`src/rtl/cpu_mc.sv`:
```
`default_nettype none
// ============================================================================
// Module : cpu_mc
// Multi-cycle CPU: handshaked 16-bit fetch, 16-entry register file, Z/V/N flags.
// Rev    : 1.0
// ============================================================================
module cpu_mc #(
    parameter int DATA_W = 16,
    parameter int ADDR_W = 16
) (
    input  logic              clk,
    input  logic              rst_n,
    output logic              imem_req,
    output logic [ADDR_W-1:0] imem_addr,
    input  logic              imem_rdy,
    input  logic [15:0]       imem_data,
    output logic              hlt,
    output logic [ADDR_W-1:0] dbg_pc,
    output logic [2:0]        dbg_flags
);

    typedef enum logic [1:0] {
        S_FETCH = 2'd0,
        S_EXEC  = 2'd1,
        S_HALT  = 2'd2
    } state_t;

    localparam int         c_MSB    = DATA_W - 1;
    localparam logic [3:0] c_OP_ADD = 4'h0;
    localparam logic [3:0] c_OP_SUB = 4'h1;
    localparam logic [3:0] c_OP_AND = 4'h2;
    localparam logic [3:0] c_OP_NOR = 4'h3;
    localparam logic [3:0] c_OP_SLL = 4'h4;
    localparam logic [3:0] c_OP_SRL = 4'h5;
    localparam logic [3:0] c_OP_SRA = 4'h6;
    localparam logic [3:0] c_OP_LLB = 4'h7;
    localparam logic [3:0] c_OP_B   = 4'hC;
    localparam logic [3:0] c_OP_HLT = 4'hF;

    state_t            state_q;
    logic [ADDR_W-1:0] pc_q;
    logic [ADDR_W-1:0] pc_d;
    logic [15:0]       ir_q;
    logic [DATA_W-1:0] regs_q [16];
    logic              z_q, v_q, n_q;
    logic              z_d, v_d, n_d;
    logic              req_q, hlt_q;

    logic [3:0]        op, rd, rs, rt;
    logic [DATA_W-1:0] rs_val, rt_val, res_d;
    logic              wr_d, halt_d, taken;
    logic [ADDR_W+8:0] off_ext;

    assign op      = ir_q[15:12];
    assign rd      = ir_q[11:8];
    assign rs      = ir_q[7:4];
    assign rt      = ir_q[3:0];
    // Entry 0 is reset to zero and never written, so it reads as R0 directly.
    assign rs_val  = regs_q[rs];
    assign rt_val  = regs_q[rt];
    assign off_ext = {{ADDR_W{ir_q[8]}}, ir_q[8:0]};

    always_comb begin
        taken = 1'b0;
        case (ir_q[11:9])
            3'b000:  taken = !z_q;
            3'b001:  taken = z_q;
            3'b010:  taken = !z_q && !n_q;
            3'b011:  taken = n_q;
            3'b100:  taken = !n_q;
            3'b101:  taken = z_q || n_q;
            3'b110:  taken = v_q;
            default: taken = 1'b1;
        endcase
    end

    always_comb begin
        res_d  = '0;
        wr_d   = 1'b0;
        halt_d = 1'b0;
        z_d    = z_q;
        v_d    = v_q;
        n_d    = n_q;
        pc_d   = pc_q + ADDR_W'(1);
        case (op)
            c_OP_ADD: begin
                res_d = rs_val + rt_val;
                wr_d  = 1'b1;
                z_d   = (res_d == '0);
                n_d   = res_d[c_MSB];
                v_d   = (rs_val[c_MSB] == rt_val[c_MSB]) && (res_d[c_MSB] != rs_val[c_MSB]);
            end
            c_OP_SUB: begin
                res_d = rs_val - rt_val;
                wr_d  = 1'b1;
                z_d   = (res_d == '0);
                n_d   = res_d[c_MSB];
                v_d   = (rs_val[c_MSB] != rt_val[c_MSB]) && (res_d[c_MSB] != rs_val[c_MSB]);
            end
            c_OP_AND: begin
                res_d = rs_val & rt_val;
                wr_d  = 1'b1;
                z_d   = (res_d == '0);
            end
            c_OP_NOR: begin
                res_d = ~(rs_val | rt_val);
                wr_d  = 1'b1;
                z_d   = (res_d == '0);
            end
            // Shift amount is the raw rt field, not the register it names.
            c_OP_SLL: begin
                res_d = rs_val << rt;
                wr_d  = 1'b1;
                z_d   = (res_d == '0);
            end
            c_OP_SRL: begin
                res_d = rs_val >> rt;
                wr_d  = 1'b1;
                z_d   = (res_d == '0);
            end
            c_OP_SRA: begin
                res_d = $signed(rs_val) >>> rt;
                wr_d  = 1'b1;
                z_d   = (res_d == '0);
            end
            c_OP_LLB: begin
                res_d = {{(DATA_W-8){ir_q[7]}}, ir_q[7:0]};
                wr_d  = 1'b1;
            end
            c_OP_B: begin
                if (taken) begin
                    pc_d = pc_q + ADDR_W'(1) + off_ext[ADDR_W-1:0];
                end
            end
            c_OP_HLT: begin
                halt_d = 1'b1;
                pc_d   = pc_q;
            end
            default: begin
                pc_d = pc_q + ADDR_W'(1);
            end
        endcase
    end

    always_ff @(posedge clk or negedge rst_n) begin
        if (!rst_n) begin
            state_q <= S_FETCH;
            pc_q    <= '0;
            ir_q    <= '0;
            z_q     <= 1'b0;
            v_q     <= 1'b0;
            n_q     <= 1'b0;
            req_q   <= 1'b1;
            hlt_q   <= 1'b0;
            for (int i = 0; i < 16; i++) begin
                regs_q[i] <= '0;
            end
        end else begin
            case (state_q)
                S_FETCH: begin
                    if (imem_rdy) begin
                        ir_q    <= imem_data;
                        state_q <= S_EXEC;
                        req_q   <= 1'b0;
                    end
                end
                S_EXEC: begin
                    pc_q <= pc_d;
                    z_q  <= z_d;
                    v_q  <= v_d;
                    n_q  <= n_d;
                    if (wr_d && (rd != 4'd0)) begin
                        regs_q[rd] <= res_d;
                    end
                    if (halt_d) begin
                        state_q <= S_HALT;
                        hlt_q   <= 1'b1;
                    end else begin
                        state_q <= S_FETCH;
                        req_q   <= 1'b1;
                    end
                end
                S_HALT: begin
                    state_q <= S_HALT;
                end
                default: begin
                    state_q <= S_FETCH;
                    req_q   <= 1'b1;
                    hlt_q   <= 1'b0;
                end
            endcase
        end
    end

    assign imem_req  = req_q;
    assign imem_addr = pc_q;
    assign dbg_pc    = pc_q;
    assign hlt       = hlt_q;
    assign dbg_flags = {z_q, v_q, n_q};

endmodule
`default_nettype wire

```
`config.mk`:
```
export PLATFORM = ihp-sg13g2
export DESIGN_NAME = cpu_mc
export DESIGN_NICKNAME = d
export VERILOG_FILES = /design/src/rtl/cpu_mc.sv
export SDC_FILE = /design/constraint.sdc
export NUM_CORES = 1
export LEC_CHECK = 0
export BUFFER_PORTS_ARGS = -buffer_cell sg13g2_buf_2
export CORE_ASPECT_RATIO = 1.2
export CORE_UTILIZATION = 63
export CTS_CLUSTER_SIZE = 4
export DETAILED_ROUTE_END_ITERATION = 8
export PLACE_DENSITY = 0.82
export SLEW_MARGIN = 20
export SYNTH_ARGS = -nofsm -noshare
export SYNTH_HDL_FRONTEND = slang
export SYNTH_SLANG_ARGS = --single-unit
```
`constraint.sdc`:
```
create_clock -name clk -period 3.2 [get_ports clk]
set_clock_uncertainty 0.05 [all_clocks]
set_input_delay 0.16 -clock clk [delete_from_list [all_inputs] [get_ports clk]]
set_output_delay 0.16 -clock clk [all_outputs]
set_load 0.1 [all_outputs]
```
### After elaboration in Yosys (flattened, before gate mapping)

Index checks and enable logic that the tools add are counted.
Widths: inputs -> output; s select.

* bits in registers: 295
* input bits: 19
* output and inout port bits: 37
* logic and storage cells: 124

* $add $sub $neg: 4
* $lt $le $gt $ge: 4
* equality and inequality tests: 24
* shift operators: 3
* muxes and demuxes: 26
* bitwise operators: 9
* reduce and logical (&&, ||, !) cells: 30

Operators with widths (number)
* $bwmux 256: 1
* $bmux 16 s4: 2
* $pmux 16 s8: 1
* $logic_not 16->1: 7
* $mux 16: 6
* $demux 16 s4: 1
* $add 16x16->16: 2
* $pmux 16 s2: 1
* $add 16x1->16 const B: 1
* $and 16x16->16: 1
* $eq 4x3->1 const B: 4
* $not 16->16: 1
* $or 16x16->16: 1
* $shl 16x4->16: 1
* $shr 16x4->16: 1
* $sshr 16x4->16: 1
* $sub 16x16->16: 1
* $ge 5x5->1 const B: 3
* $not 4->5: 3
* $pmux 1 s7: 2
* $reduce_and 2->1: 6
* $eq 3x3->1 const B: 3
* $eq 4x2->1 const B: 2
* $eq 4x4->1 const B: 2
* 27 further kinds: 46

### Depth between registers and ports, before layout

Gate-level depths: netlist of run 1.

* depth in word-level cells: 8
* gate-level depth with buffers: 21
* mapped depth without buffers: 13

### Least setup slack after synthesis of run 1

Ideal clock, no wire load.

* path kind: reg2reg
* from: reg pc_q[0], in the netlist dbg_pc[0]
* to: reg pc_q[13], in the netlist dbg_pc[13]
* library setup time: 124 ps
* data arrival time: 2394 ps
* required time: 3026 ps
* setup slack: 631 ps
* stages on the path, launching flop included: 18
* path buffers: 4
* period minus slack after synthesis: 2569 ps
* cells stage by stage: dfrbpq_1 buf_2 and3_1 buf_2 nand3_1 xnor2_1 and2_1 nand4_1 and3_1 o21ai_1 buf_2 nor2_1 o21ai_1 nand3_1 buf_2 mux2_1 mux2_1 xor2_1

* cells in the longest elaborated chain, start to end: 4

Ends and longest elaborated chain
* start, declared: line 41 `logic [ADDR_W-1:0] pc_q;`
* start signal, assigned: line 168 `pc_q <= pc_d;`
* $add 16x1->16 *: line 84, 132, 140
* $add 16x16->16: line 132 `pc_d = pc_q + ADDR_W'(1) + off_ext[ADDR_W-1:0];`
* $mux 16: line 131 `if (taken) begin`
* $pmux 16 s2 *: line 85 `case (op)`

Every way passes the cells marked *; elsewhere a longest branch is shown, timed or not.
A chain may end at the register's enable or synchronous reset.

### Final worst setup path of run 1

* from: reg ir_q[2]
* to: reg regs_q[175] in the netlist's numbering

* cells in the longest elaborated chain, start to end: 8
* elaborated cells on any way between the ends: 14
* those cells by class: add/sub (2); shift (3); mux (5); bitwise (4)

Ends and longest elaborated chain
* start, declared: line 43 `logic [15:0] ir_q;`
* start signal, assigned: line 162 `ir_q <= imem_data;`
* parallel branches: the longest is 6 deep, another holds $sub 16x16->16
* $pmux 16 s8 *: line 85
* $bwmux 256 *: line 173 `regs_q[rd] <= res_d;`
* end signal, assigned by index: line 173
* end, declared: line 44 `logic [DATA_W-1:0] regs_q [16];`

Mark *: on every way between the ends. The select of a mux whose other input is x is not followed.

==> results of run 1 <==
==> Yosys cell counts, types with 18 or more instances <==
library cell    n
mux2_1        303
dfrbpq_1      279
buf_1         159
o21ai_1       152
nand2_1       150
mux4_1        134
nor2_1        129
inv_1         119
a21oi_1        87
buf_2          66
a22oi_1        46
a221oi_1       44
nand3_1        42
and2_1         36
nor3_1         34
xnor2_1        34
nand2b_1       31
buf_4          30
nor2b_1        25
a21o_1         24
buf_8          20
or2_1          20
nand4_1        19
nor4_1         19
xor2_1         19
and3_1         18
==> metal layers <==
layer | part of all wire | GRT usage
Metal2 | 0.42 | 0.433
Metal3 | 0.37 | 0.234
Metal4 | 0.21 | 0.0661
Metal5 | 0.0070 | 0.000315
==> report_power, final <==
| group | switching [mW] | total [mW] | internal, mW |
|---|---|---|---|
| Sequential | 0.812 | 7.05 | 6.24 |
| Combinational | 5.24 | 9.03 | 3.79 |
| Clock | 1.70 | 6.06 | 4.36 |
==> cell usage in the layout, fill, tap and decap left out, types with 20 or more instances in the layout <==
cell type	n
a221oi_1	44
buf_16	96
inv_1	120
nor3_1	31
nand3_1	42
buf_1	259
xnor2_1	34
mux4_1	134
or2_1	20
nor2b_1	24
buf_4	26
dfrbpq_1	277
a21o_1	23
mux2_1	303
nand2_1	150
nand2b_1	30
and2_1	36
a22oi_1	46
buf_8	20
buf_2	105
o21ai_1	152
nor2_1	129
a21oi_1	86
==> kinds of logic after synthesis <==
kind of cell,synth area share
mux,0.286
flops,0.368
simple gates,0.128
buf+inv,0.0973
compound gates,0.0993
xor+xnor,0.0207
==> final timing paths <==
kind	endpoint	slack, ps	startpoint
setup / recovery	regs_q[175]$_DFFE_PN0P_	-160	ir_q[2]$_DFFE_PN0P_
hold / removal	ir_q[0]$_DFFE_PN0P_	80	imem_data[0]
setup reg to reg	regs_q[175]$_DFFE_PN0P_	-160	ir_q[2]$_DFFE_PN0P_
hold reg to reg	hlt$_DFFE_PN0P_	240	hlt$_DFFE_PN0P_
max in group asynchronous	state_q[0]$_DFFE_PN0P_	1980	rst_n
min in group asynchronous	regs_q[55]$_DFFE_PN0P_	120	rst_n
==> registers in the layout, indices dropped and copies added, names as in the netlist <==
signal and count:
state_q 2, v_q 1, ir_q 16, z_q 1, imem_req 1, n_q 1
hlt 1, dbg_pc 16, regs_q 240
==> layout make-up <==
| type | instances | area share |
|---|---|---|
| flip-flops and latches | 279 | 0.322 |
| multi-input cells | 1401 | 0.467 |
| repair buffers | 425 | 0.0922 |
| clock inverters | 1 | 0.000128 |
| inverters | 123 | 0.0159 |
| clock buffers | 97 | 0.103 |
==> worst max-delay path, delay by kind of cell (launching register included) <==
family          cells  cell delay [ps]
compound gates      4              620
buf+inv             6              800
xor+xnor            1              150
mux                 3              630
simple gates        4              730
flops               1              250
==> timing repair <==
action	in CTS	in global routing
endpoints found under the setup margin	28	191
hold buffers	16	0
resized for setup	2	55
endpoints found under the hold margin	16	0
cloned	0	0
setup buffers	4	41
pin swaps	2	21
==> results.cfg, run 1 <==
[cts]
path_clk_slew_ps = 20
clockBufferDepth = 3
cts_sinks = 279
cts-htree-levels = 4
insertion_delay_ps = 410
cts_made_buffers = 87
cts-root-buf = buf_8
tritoncts = done

[timing]
tns_ps = -5320
worst_pin_slew_ps = 854
min_period_ps = 3360
setup_violations = 72
post-route-period-util = 1.05
hold_ws_ps = 75.4
hold_viol = 0
fin_ws_ps = -162
slew_headroom = 0.659
rsz0062_at_grt = true
drv_fanout = 1
drv_slew = 0
timing.fmax_ghz = 0.297

[detailed_routing]
metal4WireLength_microns = 23300
route.detailed.drc = 0
avgRoutedWirePerCell_microns = 48.6
ant_nets = 0
firstDrtPassIters = 5
via_per_inst = 8.84
wl_metal3_microns = 42000
vias = 20600
routed_wl_microns = 113000
drt_iter0_drc = 3004
wl_metal2_microns = 46900

[final_layout]
antenna-diode-count = 0
multiInputGateArea_sq_um = 19900
final_util = 0.738
fin_area_sq_um = 42500
n_fill_cell = 1999
seq_area_sq_um = 13700
fin_cells = 2326
area_growth_pct = 14.6
drive_above_1_share = 0.118
fin_nets = 2336

[die]
fp-row-count = 69
n_tap_cell = 0
die_h_microns = 301
die_w_microns = 257
core_sq_um = 57600
initial_utilization = 0.644
io_pins = 56
dieArea_sq_um = 77200

[worst_setup_path]
cpPeakStageDelay_ps = 280
path_class = reg -> reg
crit_chain = buf_8 -> buf_8 -> buf_4 -> mux4_1 -> a22oi_1 -> nor2b_2 -> xnor2_1 -> nand3b_1 -> buf_4 -> nor2_1 -> a221oi_1 -> buf_2 -> o21ai_1 -> mux2_1 -> o21ai_1 -> or3_2 -> buf_1 -> mux2_1
crit_slowest_cell = mux4_1
critPathArrivalTime_ps = 3600
required_ps = 3440
cp-end-kind = register
cp_max_fo = 8
startpoint_type = register
worstRegToRegCells = 18

[logic_synthesis]
synth_nets = 2103
yosysSeqAreaShare = 0.368
synthTopCellsByArea = dfrbpq_1 37%, mux2_1 15%, mux4_1 14%
yosysTopAreaCellShare = 0.368
synth.distinct_cells = 36
yosysWarnings = 1
ys_ff_latch = 279
yosysTopAreaCell = dfrbpq_1
netlist_area_sq_um = 37100
syn_avg_cell_area_sq_um = 17.8
syn_inst = 2084
synthFlopType = dfrbpq_1

[power]
p_leak_nw = 1370
total_power_mw = 22.1
irDropWorstVdd_v = 0.0106
p_per_area_nw_per_um2 = 521

[placed_design]
placed_cell_area_sq_um = 37300
gp_congestion = 0.640
dp.cells = 2167
io_buffers = 55
post-place-ws_ps = -41.0
hpwl_microns = 66100

[global_routing]
overflow = 0
grtUsageTotal = 0.177
grt_start_max_net_pins = 17
antenna_found_initial = 0
grt_pass1_wl_microns = 153000
grt_pass1_vias = 18600

[flow_run]
cap_violations = 0

[run_status]
violations = max-fanout violations, negative setup slack
status = complete, but fails checks

[min_path]
hold_path_depth = 3
hold_class = in -> reg
No activity file was read; power rests on OpenSTA's default activity.
==> run 2: changes to the inputs <==
Settings changed: CORE_UTILIZATION 63 to 40, PLACE_DENSITY 0.82 to default.
==> run 2 against run 1 <==
  * The run ends with max-fanout violations unresolved
  * Highest routed layer unchanged
  * Critical path depth fell by 1
  * First-iteration DRC count down 54%
  * Critical path type unchanged
  * Wire length decreased by 20%
  * Critical endpoint is now regs_q[104]$_DFFE_PN0P_
  * Largest power group unchanged
  * Final area decreased by 0.47%
==> results.cfg, run 2 (synthesis gave the netlist of run 1 again) <==
[final_layout]
regMostFlops = regs_q
drive_above_1_share = 0.114
mostFrequentLayoutCell = mux2_1
fin_area_sq_um = 42300
fin_nets = 2313
final_cell_mix = 303 x mux2_1, 278 x dfrbpq_1, 245 x buf_1
antenna-diode-count = 0
largest_reg_flops = 240
area_growth_pct = 14.1

[power]
p_leak_nw = 3390
irDropWorstVdd_v = 0.00916
p_per_area_nw_per_um2 = 500
total_power_mw = 21.1

[cts]
cts_sinks = 279
cts_made_buffers = 87
cts-htree-levels = 4
tritoncts = done
insertion_delay_ps = 330
path_clk_slew_ps = 20
clockBufferDepth = 3
cts-root-buf = buf_16

[detailed_routing]
drt_iter0_drc = 1383
routed_wl_microns = 90000
firstDrtPassIters = 5
via_per_inst = 7.58
vias = 17500
avgRoutedWirePerCell_microns = 39.1
route.detailed.drc = 0
ant_nets = 0

[worst_setup_path]
path_class = reg -> reg
cp_max_fo = 8
startpoint_type = register
required_ps = 3340
crit_chain = nor2b_1 -> buf_4 -> a22oi_1 -> mux4_1 -> and2_1 -> a21o_1 -> nor3_1 -> a221oi_1 -> buf_2 -> o21ai_1 -> nand2_1 -> xor2_1 -> a221oi_1 -> o21ai_1 -> buf_8 -> buf_8 -> mux2_1
worstRegToRegCells = 17
critPathArrivalTime_ps = 3230
rrSetupSlack_ps = 110
crit_slowest_cell = mux4_1
cpPeakStageDelay_ps = 320
cp-end-kind = register

[placed_design]
hpwl_microns = 68700
io_buffers = 55
gp_congestion = 0.606
placed_cell_area_sq_um = 37500

[die]
die_h_microns = 369
die_w_microns = 313
io_pins = 56
n_tap_cell = 0
core_sq_um = 91200
dieArea_sq_um = 115000
fp-row-count = 87
initial_utilization = 0.407

[timing]
slew_headroom = 0.698
post-route-period-util = 0.966
min_period_ps = 3090
worst_pin_slew_ps = 758
timing.fmax_ghz = 0.323
hold_viol = 0
drv_slew = 0
drv_fanout = 1
setup_violations = 0

[min_path]
hold_path_depth = 2
hold_class = in -> reg

[global_routing]
metal2_usage = 0.251
grt_pass1_wl_microns = 134000
grt_start_max_net_pins = 17
antenna_found_initial = 0
overflow = 0
grtUsageTotal = 0.0996
gr-max-usage-layer = Metal2
grt_pass1_vias = 17200
metal3_usage = 0.146
metal4_usage = 0.0124

[flow_run]
cap_violations = 0

[run_status]
status = complete, but fails checks
violations = max-fanout violations
[run 2: what timing repair did]
item | in CTS | in global routing
pin swaps | 0 | 7
endpoints found under the hold margin | 13 | 0
setup endpoints to repair | 12 | 114
setup buffers | 0 | 13
hold buffers | 13 | 0
gates resized for setup | 1 | 14
[run 2: final cells by class]
| cell class | count | area, sq um |
|---|---|---|
| clock buffer | 97 | 4400 |
| clock inverter | 1 | 5.44 |
| sequential | 279 | 13700 |
| fill | 5108 | 48900 |
| timing repair buffer | 402 | 3720 |
| multi-input combinational | 1401 | 19800 |
| inverter | 123 | 680 |
[run 2: worst paths after layout]
path / start / to
max: ir_q[6]$_DFFE_PN0P_ / regs_q[104]$_DFFE_PN0P_
min reg2reg: hlt$_DFFE_PN0P_ / hlt$_DFFE_PN0P_
min: imem_data[4] / ir_q[4]$_DFFE_PN0P_
max in group asynchronous: rst_n / regs_q[189]$_DFFE_PN0P_
min in group asynchronous: rst_n / regs_q[147]$_DFFE_PN0P_
max reg2reg: ir_q[6]$_DFFE_PN0P_ / regs_q[104]$_DFFE_PN0P_
[run 2: where the power goes]
group | internal, mW | total, mW | switching, mW
registers | 6.23 | 6.89 | 0.659
clock network | 4.38 | 5.94 | 1.56
logic | 3.76 | 8.31 | 4.56
total | 14.4 | 21.1 | 6.77
[run 2: critical path: cells and delay by family, from the launching register on]
family / cells / cell delay, ps
multiplexers: 2 / 440
XOR/XNOR: 1 / 110
AND/OR/NAND/NOR: 4 / 630
buffers and inverters: 4 / 570
flip-flops: 1 / 270
AO/OA/AOI/OAI: 6 / 880
[run 2: per-stage QoR]
| stage | hold slack (ps) | util | setup TNS [ps] | setup slack [ps] | cells |
|---|---|---|---|---|---|
| floorplan | 206 | - | 0 | 631 | 2084 |
| global placement | 219 | 0.411 | 0 | 30.2 | 2179 |
| detailed placement | 228 | 0.411 | -36.0 | -13.6 | 2179 |
| CTS | 15.1 | 0.462 | 0 | 43.5 | 2290 |
| global route | 28.2 | 0.464 | -66.4 | -17.4 | 2303 |
| finish | 67.3 | 0.464 | 0 | 108 | 2303 |
[run 2: layer usage]
metal	vias to the layer above	routed length [microns]
Metal4	22	7450
Metal5	-	145
Metal2	8458	45800
Metal3	804	36600
Metal1	8176	-
==> run 3: changes to the inputs <==
Settings changed: MAX_ROUTING_LAYER from default to Metal4.
==> run 3 against run 2 <==
  * The run still ends with max-fanout violations unresolved
  * Critical endpoint is now regs_q[158]$_DFFE_PN0P_
  * Combinational power hardly changed
  * Non-clock buffer count is 2 higher
  * Global-route usage is 3.8 points higher
  * Power hardly changed
  * Die area stayed put
  * Fmax is 0.23% higher
  * Clock-buffer cell count stayed put
  * First-iteration DRC count is 3.5% lower
  * Critical path type unchanged
  * Critical path depth stayed put
  * Flip-flop and latch count stayed put
==> results.cfg, run 3 (synthesis gave the netlist of run 1 again) <==
[power]
clkPwrFrac = 0.281
p_int_mw = 14.4
p_seq_frac = 0.326
total_power_mw = 21.1
p_comb_frac = 0.393
p_per_area_nw_per_um2 = 500
irDropWorstVdd_v = 0.00917
switchingPower_mw = 6.77
p_leak_nw = 3390
switching_share = 0.320

[timing]
min_period_ps = 3090
hold_ws_ps = 88.7
hold_viol = 0
slew_headroom = 0.691
worst_pin_slew_ps = 774
setup_violations = 0
tns_ps = 0
timing.fmax_ghz = 0.324
drv_fanout = 1
post-route-period-util = 0.964
drv_slew = 0

[worst_setup_path]
startpoint_type = register
cpPeakStageDelay_ps = 300
crit_slowest_cell = mux4_1
cp-end-kind = register
critPathArrivalTime_ps = 3240
path_class = reg -> reg
cp_max_fo = 7
cp_common_cell = buf_1
crit_chain = nor2b_1 -> buf_4 -> a22oi_1 -> mux4_1 -> buf_1 -> nor2b_1 -> nand3b_1 -> nor3_1 -> a21oi_2 -> nand3_1 -> buf_1 -> a21oi_1 -> o21ai_1 -> nand4_1 -> buf_4 -> buf_1 -> mux2_1
required_ps = 3350

[placed_design]
placed_cell_area_sq_um = 37500
gp_congestion = 0.763
dp.cells = 2179
hpwl_microns = 68700
io_buffers = 55

[detailed_routing]
drt_iter0_drc = 1334
ant_nets = 0
avgRoutedWirePerCell_microns = 39.0
routed_wl_microns = 90000
via_per_inst = 7.60
route.detailed.drc = 0
vias = 17500
firstDrtPassIters = 5

[final_layout]
antenna-diode-count = 0
mostFrequentLayoutCell = mux2_1
fin_area_sq_um = 42300
fin_nets = 2315
multiInputGateArea_sq_um = 19800
regMostFlops = regs_q
drive_above_1_share = 0.113
largest_reg_flops = 240
seq_area_sq_um = 13700
fin_cells = 2305
n_fill_cell = 5105
area_growth_pct = 14.0
final_cell_mix = 303 x mux2_1, 278 x dfrbpq_1, 249 x buf_1

[die]
n_tap_cell = 0
initial_utilization = 0.407
io_pins = 56
die_h_microns = 369
die_w_microns = 313
fp-row-count = 87
dieArea_sq_um = 115000
core_sq_um = 91200

[cts]
tritoncts = done
cts_sinks = 279
cts-htree-levels = 4
clockBufferDepth = 3
cts_made_buffers = 87
cts-root-buf = buf_16
path_clk_slew_ps = 20
insertion_delay_ps = 330

[global_routing]
grt_pass1_wl_microns = 134000
grt_pass1_vias = 17300
grtUsageTotal = 0.137
overflow = 0
grt_start_max_net_pins = 17
antenna_found_initial = 0

[flow_run]
cap_violations = 0

[run_status]
violations = max-fanout violations
status = complete, but fails checks

[min_path]
hold_class = in -> reg
-- run 3: routing by layer --
metal | vias up | GRT usage | routed length, microns
Metal5 | - | - | 0
Metal4 | 0 | 0.0137 | 7460
Metal3 | 847 | 0.146 | 37000
Metal1 | 8180 | - | -
Metal2 | 8502 | 0.250 | 45500
-- run 3: stage by stage --
step,setup slack [ps],utilization
2_1_floorplan,631,-
3_3_place_gp,30.2,0.411
3_5_place_dp,-13.6,0.411
4_1_cts,43.5,0.462
5_1_grt,-19.7,0.464
6_report,115,0.464
-- run 3: power by group through the flow --
stage | clock (mW) | sequential [mW] | combinational (mW)
final | 5.94 | 6.89 | 8.31
after global routing | 6.09 | 6.99 | 8.83
after CTS | 5.94 | 6.88 | 8.06
after detailed placement | 0 | 6.90 | 7.98
after global placement | 0 | 6.86 | 7.88
after floorplan | 0 | 6.90 | 6.24
-- run 3: repair_timing --
| action | CTS | global route |
|---|---|---|
| setup buffers | 0 | 15 |
| gates resized for setup | 1 | 13 |
| hold buffers | 13 | 0 |
| pin swaps | 0 | 6 |
| endpoints found under the setup margin | 12 | 114 |
| hold endpoints to repair | 13 | 0 |
-- run 3: area by class of cell --
type	instances	area share
clock inverter	1	0.000129
sequential	279	0.323
timing repair buffer	404	0.0877
clock buffer	97	0.104
inverter	123	0.0161
multi-input combinational	1401	0.469
-- run 3: worst paths after layout --
kind	startpoint	endpoint	slack, ps	cells past startpoint
max	ir_q[6]$_DFFE_PN0P_	regs_q[158]$_DFFE_PN0P_	110	17
min	imem_data[4]	ir_q[4]$_DFFE_PN0P_	90	2
max reg2reg	ir_q[6]$_DFFE_PN0P_	regs_q[158]$_DFFE_PN0P_	110	17
min reg2reg	hlt$_DFFE_PN0P_	hlt$_DFFE_PN0P_	230	2
max in group asynchronous	rst_n	regs_q[189]$_DFFE_PN0P_	2000	5
min in group asynchronous	rst_n	regs_q[147]$_DFFE_PN0P_	160	2
-- run 3: critical path: cells and delay by family (launching register included) --
family                 cells  cell delay [ps]
AO/OA/AOI/OAI              4              410
buffers and inverters      5              740
multiplexers               2              430
AND/OR/NAND/NOR            6             1080
flip-flops                 1              270
